## src/rtl/ray_dispatcher.sv

```systemverilog
// Frame-level ray source: flushes the ray units, walks a width x height frame in raster
// order issuing one camera ray per pixel, then waits for the units to drain.
module ray_dispatcher #(
    parameter int POSITION_WIDTH = 16,
    parameter int ADDRESS_WIDTH  = 32,
    parameter int X_BITS         = 10,
    parameter int Y_BITS         = 10
) (
    input  logic                                clock_i,
    input  logic                                reset_i,
    input  logic                                frameStart_i,
    input  logic [X_BITS-1:0]                   width_i,
    input  logic [Y_BITS-1:0]                   height_i,
    input  logic [2:0][POSITION_WIDTH-1:0]      cameraQ_i,
    input  logic [2:0][POSITION_WIDTH-1:0]      cornerV_i,
    input  logic [2:0][POSITION_WIDTH-1:0]      stepX_i,
    input  logic [2:0][POSITION_WIDTH-1:0]      stepY_i,
    input  logic [ADDRESS_WIDTH-1:0]            frameBase_i,
    input  logic                                unitReady_i,
    input  logic                                unitBusy_i,
    output logic                                flush_o,
    output logic                                start_o,
    output logic [2:0][POSITION_WIDTH-1:0]      rayQ_o,
    output logic [2:0][POSITION_WIDTH-1:0]      rayV_o,
    output logic [ADDRESS_WIDTH-1:0]            pixelAddress_o,
    output logic                                frameBusy_o,
    output logic                                frameDone_o
);

    typedef logic [2:0][POSITION_WIDTH-1:0] vec_t;
    typedef enum logic [2:0] {S_IDLE, S_FLUSH, S_ISSUE, S_DRAIN, S_DONE} state_t;

    state_t                state_q, state_d;
    logic [X_BITS-1:0]     width_q, x_q;
    logic [Y_BITS-1:0]     height_q, y_q;
    vec_t                  rayq_q, rayv_q, rowv_q, stepx_q, stepy_q;
    logic [ADDRESS_WIDTH-1:0] addr_q;
    logic                  drain_q;
    logic                  fire, last_col, last_row, empty_frame;

    function automatic vec_t vadd(input vec_t a, input vec_t b);
        vec_t r;
        for (int i = 0; i < 3; i++) r[i] = a[i] + b[i];
        return r;
    endfunction

    assign fire        = (state_q == S_ISSUE) && unitReady_i;
    assign last_col    = (x_q == width_q - X_BITS'(1));
    assign last_row    = (y_q == height_q - Y_BITS'(1));
    assign empty_frame = (width_q == '0) || (height_q == '0);

    always_ff @(posedge clock_i) begin
        if (reset_i) state_q <= S_IDLE;
        else         state_q <= state_d;
    end

    always_comb begin
        state_d = state_q;
        case (state_q)
            S_IDLE:  if (frameStart_i) state_d = S_FLUSH;
            S_FLUSH: state_d = empty_frame ? S_DRAIN : S_ISSUE;
            S_ISSUE: if (fire && last_col && last_row) state_d = S_DRAIN;
            S_DRAIN: if (!drain_q && !unitBusy_i) state_d = S_DONE;
            S_DONE:  state_d = S_IDLE;
            default: state_d = S_IDLE;
        endcase
    end

    // Strobes are masked by reset so an abort never leaks a start in the reset cycle.
    always_comb begin
        flush_o     = 1'b0;
        start_o     = 1'b0;
        frameDone_o = 1'b0;
        frameBusy_o = (state_q != S_IDLE);
        if (!reset_i) begin
            flush_o     = (state_q == S_FLUSH);
            start_o     = fire;
            frameDone_o = (state_q == S_DONE);
        end
    end

    always_ff @(posedge clock_i) begin
        if (reset_i) begin
            width_q  <= '0;
            height_q <= '0;
            x_q      <= '0;
            y_q      <= '0;
            rayq_q   <= '0;
            rayv_q   <= '0;
            rowv_q   <= '0;
            stepx_q  <= '0;
            stepy_q  <= '0;
            addr_q   <= '0;
            drain_q  <= 1'b1;
        end else begin
            // Down-count of the minimum drain dwell; reloaded whenever outside DRAIN.
            drain_q <= (state_q != S_DRAIN);
            case (state_q)
                S_IDLE: begin
                    if (frameStart_i) begin
                        width_q  <= width_i;
                        height_q <= height_i;
                        rayq_q   <= cameraQ_i;
                        stepx_q  <= stepX_i;
                        stepy_q  <= stepY_i;
                        rowv_q   <= cornerV_i;
                        rayv_q   <= cornerV_i;
                        addr_q   <= frameBase_i;
                        x_q      <= '0;
                        y_q      <= '0;
                    end
                end
                S_ISSUE: begin
                    if (fire) begin
                        if (!last_col) begin
                            x_q    <= x_q + X_BITS'(1);
                            rayv_q <= vadd(rayv_q, stepx_q);
                            addr_q <= addr_q + ADDRESS_WIDTH'(1);
                        end else if (!last_row) begin
                            x_q    <= '0;
                            y_q    <= y_q + Y_BITS'(1);
                            rowv_q <= vadd(rowv_q, stepy_q);
                            rayv_q <= vadd(rowv_q, stepy_q);
                            addr_q <= addr_q + ADDRESS_WIDTH'(1);
                        end
                    end
                end
                default: ;
            endcase
        end
    end

    assign rayQ_o         = rayq_q;
    assign rayV_o         = rayv_q;
    assign pixelAddress_o = addr_q;

endmodule

```

## config.mk

```make
export PLATFORM = asap7
export DESIGN_NAME = ray_dispatcher
export DESIGN_NICKNAME = d
export VERILOG_FILES = /design/src/rtl/ray_dispatcher.sv
export SDC_FILE = /design/constraint.sdc
export NUM_CORES = 1
export LEC_CHECK = 0
export BUFFER_PORTS_ARGS = -buffer_cell BUFx2_ASAP7_75t_R
export CAP_MARGIN = 20
export CORE_ASPECT_RATIO = 1.25
export CORE_UTILIZATION = 30
export CORNER = WC
export DETAILED_ROUTE_END_ITERATION = 8
export PLACE_DENSITY_LB_ADDON = 0.08
export SKIP_CTS_REPAIR_TIMING = 1
export SLEW_MARGIN = 40
export SYNTH_ARGS = -nofsm -noshare
export SYNTH_HDL_FRONTEND = slang
export SYNTH_SLANG_ARGS = --single-unit
```

## constraint.sdc

```tcl
# times in ps, capacitances in fF
create_clock -name clock_i -period 720 [get_ports clock_i]
set_input_delay 36 -clock clock_i [delete_from_list [all_inputs] [get_ports clock_i]]
set_output_delay 36 -clock clock_i [all_outputs]
set_load 2 [all_outputs]
```

## After elaboration in Yosys (flattened, before gate mapping)

Index checks and enable logic that the tools add are counted.

- Register bits after elaboration: 316
- Bits in latches: 0
- Memory bits (writable): 0
- Memory bits (read-only): 0
- Bits of input ports: 249
- Output and inout port bits: 132
- Memories: 0

- Add/subtract/negate cells: 11
- $mul: 0
- Divide/modulo/power cells: 0
- Order comparisons: 0
- Equality and inequality tests: 14
- Shifts and indexed selects: 0
- Multiplexer cells: 30
- Bitwise logic cells: 0
- Reductions and logical operators: 16

Operators by type and width:

| operator | number |
|---|---|
| 2-to-1 mux 48 bit | 6 |
| case mux 48 bit (2 select lines) | 2 |
| 2-to-1 mux 32 bit | 4 |
| adder 16 bit | 6 |
| 2-to-1 mux 10 bit | 7 |
| case mux 32 bit (2 select lines) | 1 |
| case mux 10 bit (2 select lines) | 2 |
| adder 32 x 1 -> 32 bit, second input constant | 1 |
| adder 10 x 1 -> 10 bit, second input constant | 2 |
| == test 10 bit | 2 |
| logical NOT 10 bit | 2 |
| subtractor 10 x 1 -> 10 bit, second input constant | 2 |
| case mux 3 bit (4 select lines) | 1 |
| != test 2 bit, second input constant | 5 |
| 2-to-1 mux 3 bit | 3 |
| == test 3 x 2 -> 1 bit, second input constant | 2 |
| AND reduction 5 bit | 1 |
| logical AND 1 bit | 4 |
| 2-to-1 mux 1 bit | 4 |
| AND reduction 4 bit | 1 |
| == test 3 x 1 -> 1 bit, second input constant | 1 |
| == test 3 bit, second input constant | 1 |
| logical NOT 3 bit | 1 |
| != test 3 x 2 -> 1 bit, second input constant | 1 |
| other kinds (8) | 9 |

## Logic depth before layout (Yosys ltp)

Gate-level depths: netlist of the first run.

- Depth in word-level cells: 6
- Gate-level depth with buffers: 13

## Worst setup path before layout of the first run

OpenSTA, ideal clock, no wires.

- Path kind: register to register
- Start point: register width_q[1]
- End point: register rayv_q (netlist bit rayV_o[10])
- Library setup time: 30.0 ps
- Arrival time: 653.4 ps
- Required time: 690.0 ps
- Setup slack: 36.7 ps
- Stages on the path, launching flop included: 13
- Period minus slack after synthesis: 683.3 ps
- Cell sequence: DFFHQNx1 > BUFx6f > AND4x1 > AND2x2 > XNOR2x2 > OR5x1 > BUFx3 > OR4x2 > AND2x2 > BUFx3 > BUFx2 > OR3x1 > OAI21x1

- Word-level cells in the longest chain between the ends: 5
- Elaborated cells on any way between the ends: 7

RTL lines:

| item | line | RTL |
|---|---|---|
| start: declaration | 34 | `logic [X_BITS-1:0] width_q, x_q;` |
| start signal: assignment | 101 | `width_q <= width_i;` |
| subtractor 10 x 1 -> 10 bit (*) | 48 | `assign last_col = (x_q == width_q - X_BITS'(1));` |
| == test 10 bit (*) | 48 |  |
| 2-to-1 mux 48 bit | 115 | `if (!last_col) begin` |
| 2-to-1 mux 48 bit | 114 | `if (fire) begin` |
| case mux 48 bit (2 select lines) | 98 | `case (state_q)` |
| end signal: assignment | 107 | `rayv_q <= cornerV_i;` |
| end signal: assignment | 117 | `rayv_q <= vadd(rayv_q, stepx_q);` |
| end signal: assignment | 123 | `rayv_q <= vadd(rowv_q, stepy_q);` |
| end: declaration | 36 | `vec_t rayq_q, rayv_q, rowv_q, stepx_q, stepy_q;` |

Mark *: on every way between the ends. The rest lies on a longest branch, timed or not. The select of a mux whose other input is x is not followed.
A chain may end at the register's enable or synchronous reset.

## Worst setup path after layout of the first run

- Start point: register width_q[1]
- End point: register rayv_q (netlist bit rayV_o[38])

Same word-level chain as after synthesis.

==> out/results.txt, run 1 <==
Rel. slew slack: 48.1%
synth top area cells: DFFHQNx1, OA211x2, BUFx2
synthesized cell area: 327 sq um
PortBufs: 380
period utilisation layout: 97.1%
Tmin final: 699 ps
worst hold path class: input pin to register
M2 GRT Util: 18.6%
Pleak: 4930 nW
YS warnings: 1
row count: 136
vias after detailed routing: 26700
Seq/Total Area, Yosys: 28.2%
Worst Skew: 16.3 ps
Filler cells: 5573
Pre-antenna DRT Iters: 4
largest family of logic cells by synthesized area: compound AO/OA/AOI/OAI gates
max-cap check violation count: 0
simple-gate area share of the yosys netlist: 19.3%
CTS Sinks: 316
number of remaining DRC errors: 0
GRT overflow: 0
die area: 1230 sq um
M3 Track Usage GR: 22.7%
first-pass GRT wire length: 14.3 mm
non-filler cells, final: 3708
remaining antenna violation count after routing: 0
Mapped Nets: 2919
gr usage total: 9.54%
Detailed Place HPWL: 7.91 mm
RSZ-0062 raised after global routing: yes
die width: 31.5 um
H-Tree Level Count: 1
async set-reset flop share out of synthesis: 0%
DR iter-0 viols: 585
Clk pin slew, worst setup/hold paths: 24 ps
Worst Path Arrival: 830 ps
Top-Level Pins: 381
count of cell types in the netlist: 45
core area: 1080 sq um
TritonCTS clock tree: done
Placed Cells incl. Taps: 3057
CP endpoint kind: register
M4 usage: 2.21%
grt peak-use layer: M3
antenna cell count: 0
Final Max Slew Viols: 0
Final Hold Viols: 0
Yosys top cell by area: DFFHQNx1
Max Root-Sink Buffers: 3
WL final: 10.4 mm
Layout Nets: 3608
post-synthesis xor/xnor area fraction: 9.92%
final setup TNS: 0 ps
final setup fails: 0
gpl congestion: 0.561
crit path max fanout: 32
worst-skew pair later-pin latency: 140 ps
#FFs+latches synth: 316
total CTS buffers: 22
share of cells above drive strength 1: 57.6%
WS Path Type: register to register
Layout area overhead: 22.2%
DR WL/cell: 2.81 um
pwr/cell area: 7190 nW/um^2
Initial Util: 30.2%
status: complete, no violations
PnR worst setup slack: 20.8 ps
Req. time, crit path: 851 ps
compound-cell area share of the yosys netlist: 27.4%
top cell type's share of synthesized area: 28.2%
pre-CTS WS: -4.80 ps
Root Buffer: BUFx8
Final Cell Area: 399 sq um
dominant synthesized flop cell: DFFHQNx1
pin count of the biggest net entering global routing: 88
Post-DP Area: 343 sq um
Syn Area/Cell: 0.123 sq um
Least-Margin Pin Slew: 166 ps
die height: 38.9 um
fmax: 1430 MHz
vias in the first global route: 22400
Adder-Cell Fraction of Synth Area: 3.19%
Peak VDD IR: 2.12 mV
CP Launch Type: register
synthesized instance count: 2664
hold slack: 7.36 ps
routed vias/inst: 7.21
[state kept, by name, summed over array words and instances, names as in the netlist]
signal	flops
stepx_q	48
stepy_q	48
state_q	3
x_q	10
height_q	10
rowv_q	48
rayV_o	48
drain_q	1
y_q	10
width_q	10
pixelAddress_o	32
rayQ_o	48
[metal layers]
layer / wire length, um / vias up / share of wire [%]
M1: - / 10400 / -
M2: 3670 / 14900 / 35
M3: 5790 / 1167 / 56
M4: 635 / 229 / 6.1
M5: 326 / 0 / 3.1
M6: 0 / 0 / 0
M7: 0 / - / 0
[cells by family after synthesis]
kind of cell / after synthesis
flops: 316
fa+ha+maj: 76
compound gates: 770
xor+xnor: 202
simple gates: 688
buf+inv: 612
[area by class of cell]
type / instances / area [sq um] / area share (%)
Clock buffer: 36 / 9.36 / 2.34
Sequential cell: 316 / 92.1 / 23.1
Inverter: 204 / 8.97 / 2.25
Tap cell: 341 / 9.94 / 2.49
Multi-Input combinational cell: 1736 / 196 / 49.0
Clock inverter: 2 / 0.175 / 0.0438
Timing Repair Buffer: 1073 / 83.3 / 20.9
[placed cells by master (no fill, tap or decap), types with 7 or more instances in the layout]
master	synthesis	final
OR5x1	15	15
XNOR2x2	116	116
AND3x1	50	50
BUFx6f	3	22
OA22x2	22	22
NOR3x1	7	7
XOR2x2	85	85
BUFx3	25	16
AND2x2	89	88
BUFx2	380	1015
NAND3x1	8	8
AO221x1	16	16
OA211x2	266	266
DFFHQNx1	316	316
OR4x1	38	38
AOI211x1	20	20
AO21x1	207	207
OAI21x1	36	36
OA222x2	7	7
OR3x1	85	85
OA31x2	10	10
OA21x2	70	70
NOR2x1	38	38
MAJx2	70	70
OR2x2	74	74
INVx1	204	203
AO22x1	11	11
AND4x1	23	22
AOI221x1	13	13
NAND2x1	250	250
AND5x1	9	9
BUFx16f	0	26
AOI21x1	48	48
AO32x1	24	24
BUFx4f	0	8
[power breakdown]
group,internal (mW),switching (mW)
combinational,0.882,0.763
clock,0.213,0.161
sequential,0.657,0.192
total,1.75,1.12
[per-stage QoR]
step	util, %	total power [mW]
after floorplan	-	2.18
after global placement	31.6	2.39
after detailed placement	31.6	2.40
after CTS	32.5	2.77
after global routing	36.9	2.98
final	36.9	2.87
[synthesized netlist by cell type, drive strengths merged (23+ instances only)]
cell type,count
BUF,408
DFFHQN,316
OA211,266
NAND2,250
AO21,207
INV,204
XNOR2,117
AND2,89
OR3,85
XOR2,85
OR2,74
MAJ,70
OA21,70
AND3,51
AOI21,48
OR4,39
NOR2,38
OAI21,36
AO32,24
AND4,23
[path summary, 6_finish.rpt]
| path | from | endpoint | slack, ps | depth (start not counted) |
|---|---|---|---|---|
| setup / recovery | width_q[1] | rayV_o[38] | 21 | 12 |
| hold / removal | cornerV_i[28] | rowv_q[28] | 7 | 5 |
| setup reg to reg | width_q[1] | rayV_o[38] | 21 | 12 |
| hold reg to reg | pixelAddress_o[31] | pixelAddress_o[31] | 99 | 2 |
[critical path, stage by stage (launching register included)]
cell,delay (ps)
DFFHQNx1,94
BUFx3,44
XOR2x2,43
OR3x1,45
AO222x2,62
OR5x1,76
OR4x2,81
BUFx3,40
NAND2x1,29
BUFx10,54
BUFx3,48
NOR2x1,21
OA21x2,37
(Power assumes the default switching activity.)
==> run 2: changes to the inputs <==
--- a/config.mk
+++ b/config.mk
@@ -11,7 +11,6 @@
 export CORE_UTILIZATION = 30
 export CORNER = WC
 export DETAILED_ROUTE_END_ITERATION = 8
-export PLACE_DENSITY_LB_ADDON = 0.08
 export SKIP_CTS_REPAIR_TIMING = 1
 export SLEW_MARGIN = 40
 export SYNTH_ARGS = -nofsm -noshare
==> run 2 against run 1 <==
  * Sequential cell count did not move
  * Highest routed layer is now M7
  * Count of clock-buffer cells in the layout fell by 4
  * Utilization fell by 0.39 points
  * Via count barely moved
  * Global-route usage fell by 0.78 points
  * Cell area fell by 1.1%
  * Worst setup slack got worse by 5.0 ps
==> out/results.txt, run 2 (synthesis gave the netlist of run 1 again) <==
status: complete, no violations
Rel. slew slack: 38.0%
DR WL/cell: 2.66 um
TritonCTS clock tree: done
non-filler cells, final: 3673
DR iter-0 viols: 631
Final Max Slew Viols: 0
Req. time, crit path: 836 ps
CP endpoint kind: register
final setup fails: 0
Placed Cells incl. Taps: 3049
vias in the first global route: 21400
PortBufs: 380
pre-CTS WS: 19.3 ps
pwr/cell area: 7120 nW/um^2
final setup TNS: 0 ps
Pre-antenna DRT Iters: 4
sequential cell area: 92.1 sq um
Max Root-Sink Buffers: 3
Least-Margin Pin Slew: 198 ps
number of remaining DRC errors: 0
Worst Path Arrival: 820 ps
WL final: 9.78 mm
crit path max fanout: 27
gr usage total: 8.76%
Top-Level Pins: 381
die area: 1230 sq um
Layout area overhead: 21.0%
M3 wire len: 5.15 mm
worst hold path class: input pin to register
r2r worst-path depth: 11
Final Power: 2.81 mW
routed wire length on M4: 871 um
gpl congestion: 0.589
die width: 31.5 um
CTS Sinks: 316
commonest non-fill, non-tap cell in the layout: BUFx2
Pleak: 4830 nW
Clk pin slew, worst setup/hold paths: 24 ps
antenna cell count: 0
first-pass GRT wire length: 13.3 mm
CP Launch Type: register
Tmin final: 704 ps
pin count of the biggest net entering global routing: 68
Layout Nets: 3573
Core Util, Final: 36.5%
worst-skew pair later-pin latency: 138 ps
fmax: 1420 MHz
PnR worst setup slack: 15.9 ps
die height: 38.9 um
RSZ-0062 raised after global routing: no
period utilisation layout: 97.8%
Detailed Place HPWL: 7.21 mm
total CTS buffers: 21
Multi-input gate area: 195 sq um
Final Hold Viols: 0
GRT overflow: 0
H-Tree Level Count: 1
core area: 1080 sq um
remaining antenna violation count after routing: 0
WS Path Type: register to register
max-cap check violation count: 0
routed vias/inst: 7.28
most frequent cells in the layout: BUFx2, DFFHQNx1, OA211x2
wl on M2: 3.34 mm
Hold Path Depth: 4
Initial Util: 30.2%
Root Buffer: BUFx8
vias after detailed routing: 26700
row count: 136
Worst Skew: 17.3 ps
share of cells above drive strength 1: 57.2%
Peak VDD IR: 2.40 mV
Filler cells: 5370
run 2: cell count changes in the layout (fill, tap and decap cells not counted), sizes merged:
cell,change
CKINVDC,+1
BUF,-38
INV,+2
run 2: routing by layer:
layer	global-route usage, %	share of wire, %
M3	18.4	53
M6	0	0
M5	3.75	4.3
M7	0	0.010
M4	2.38	8.9
M2	18.0	34
run 2: final timing paths:
check	start	endpoint	slack, ps
min	stepX_i[12]	stepx_q[12]	5
max	width_q[1]	rayV_o[38]	16
max reg2reg	width_q[1]	rayV_o[38]	16
min reg2reg	pixelAddress_o[17]	pixelAddress_o[17]	93
run 2: per-stage QoR:
step | hold WS, ps | area (sq um)
CTS | -62.8 | 350
floorplan | 56.4 | 327
global route | -0.250 | 395
global placement | 90.4 | 341
detailed placement | 90.1 | 341
finish | 5.12 | 395
run 2: final cells by class:
class | instances | area share (%)
Clock buffer | 32 | 2.14
Multi-Input combinational cell | 1736 | 49.5
Sequential cell | 316 | 23.3
Tap cell | 341 | 2.52
Timing Repair Buffer | 1039 | 20.1
Clock inverter | 5 | 0.188
Inverter | 204 | 2.27
run 2: report_power, final:
| part | leakage [nW] | switching [mW] | internal, mW | total, mW |
|---|---|---|---|---|
| Combinational | 3770 | 0.741 | 0.863 | 1.61 |
| Sequential | 872 | 0.189 | 0.657 | 0.847 |
| Clock | 190 | 0.162 | 0.196 | 0.359 |
run 2: critical path, stage by stage (launching register included):
cell      delay, ps
DFFHQNx1         93
BUFx3            44
XOR2x2           43
OR3x1            45
AO222x2          62
OR5x1            85
OR4x2            94
NAND2x1          36
BUFx6f           53
BUFx6f           49
AND2x2           32
OA21x2           29
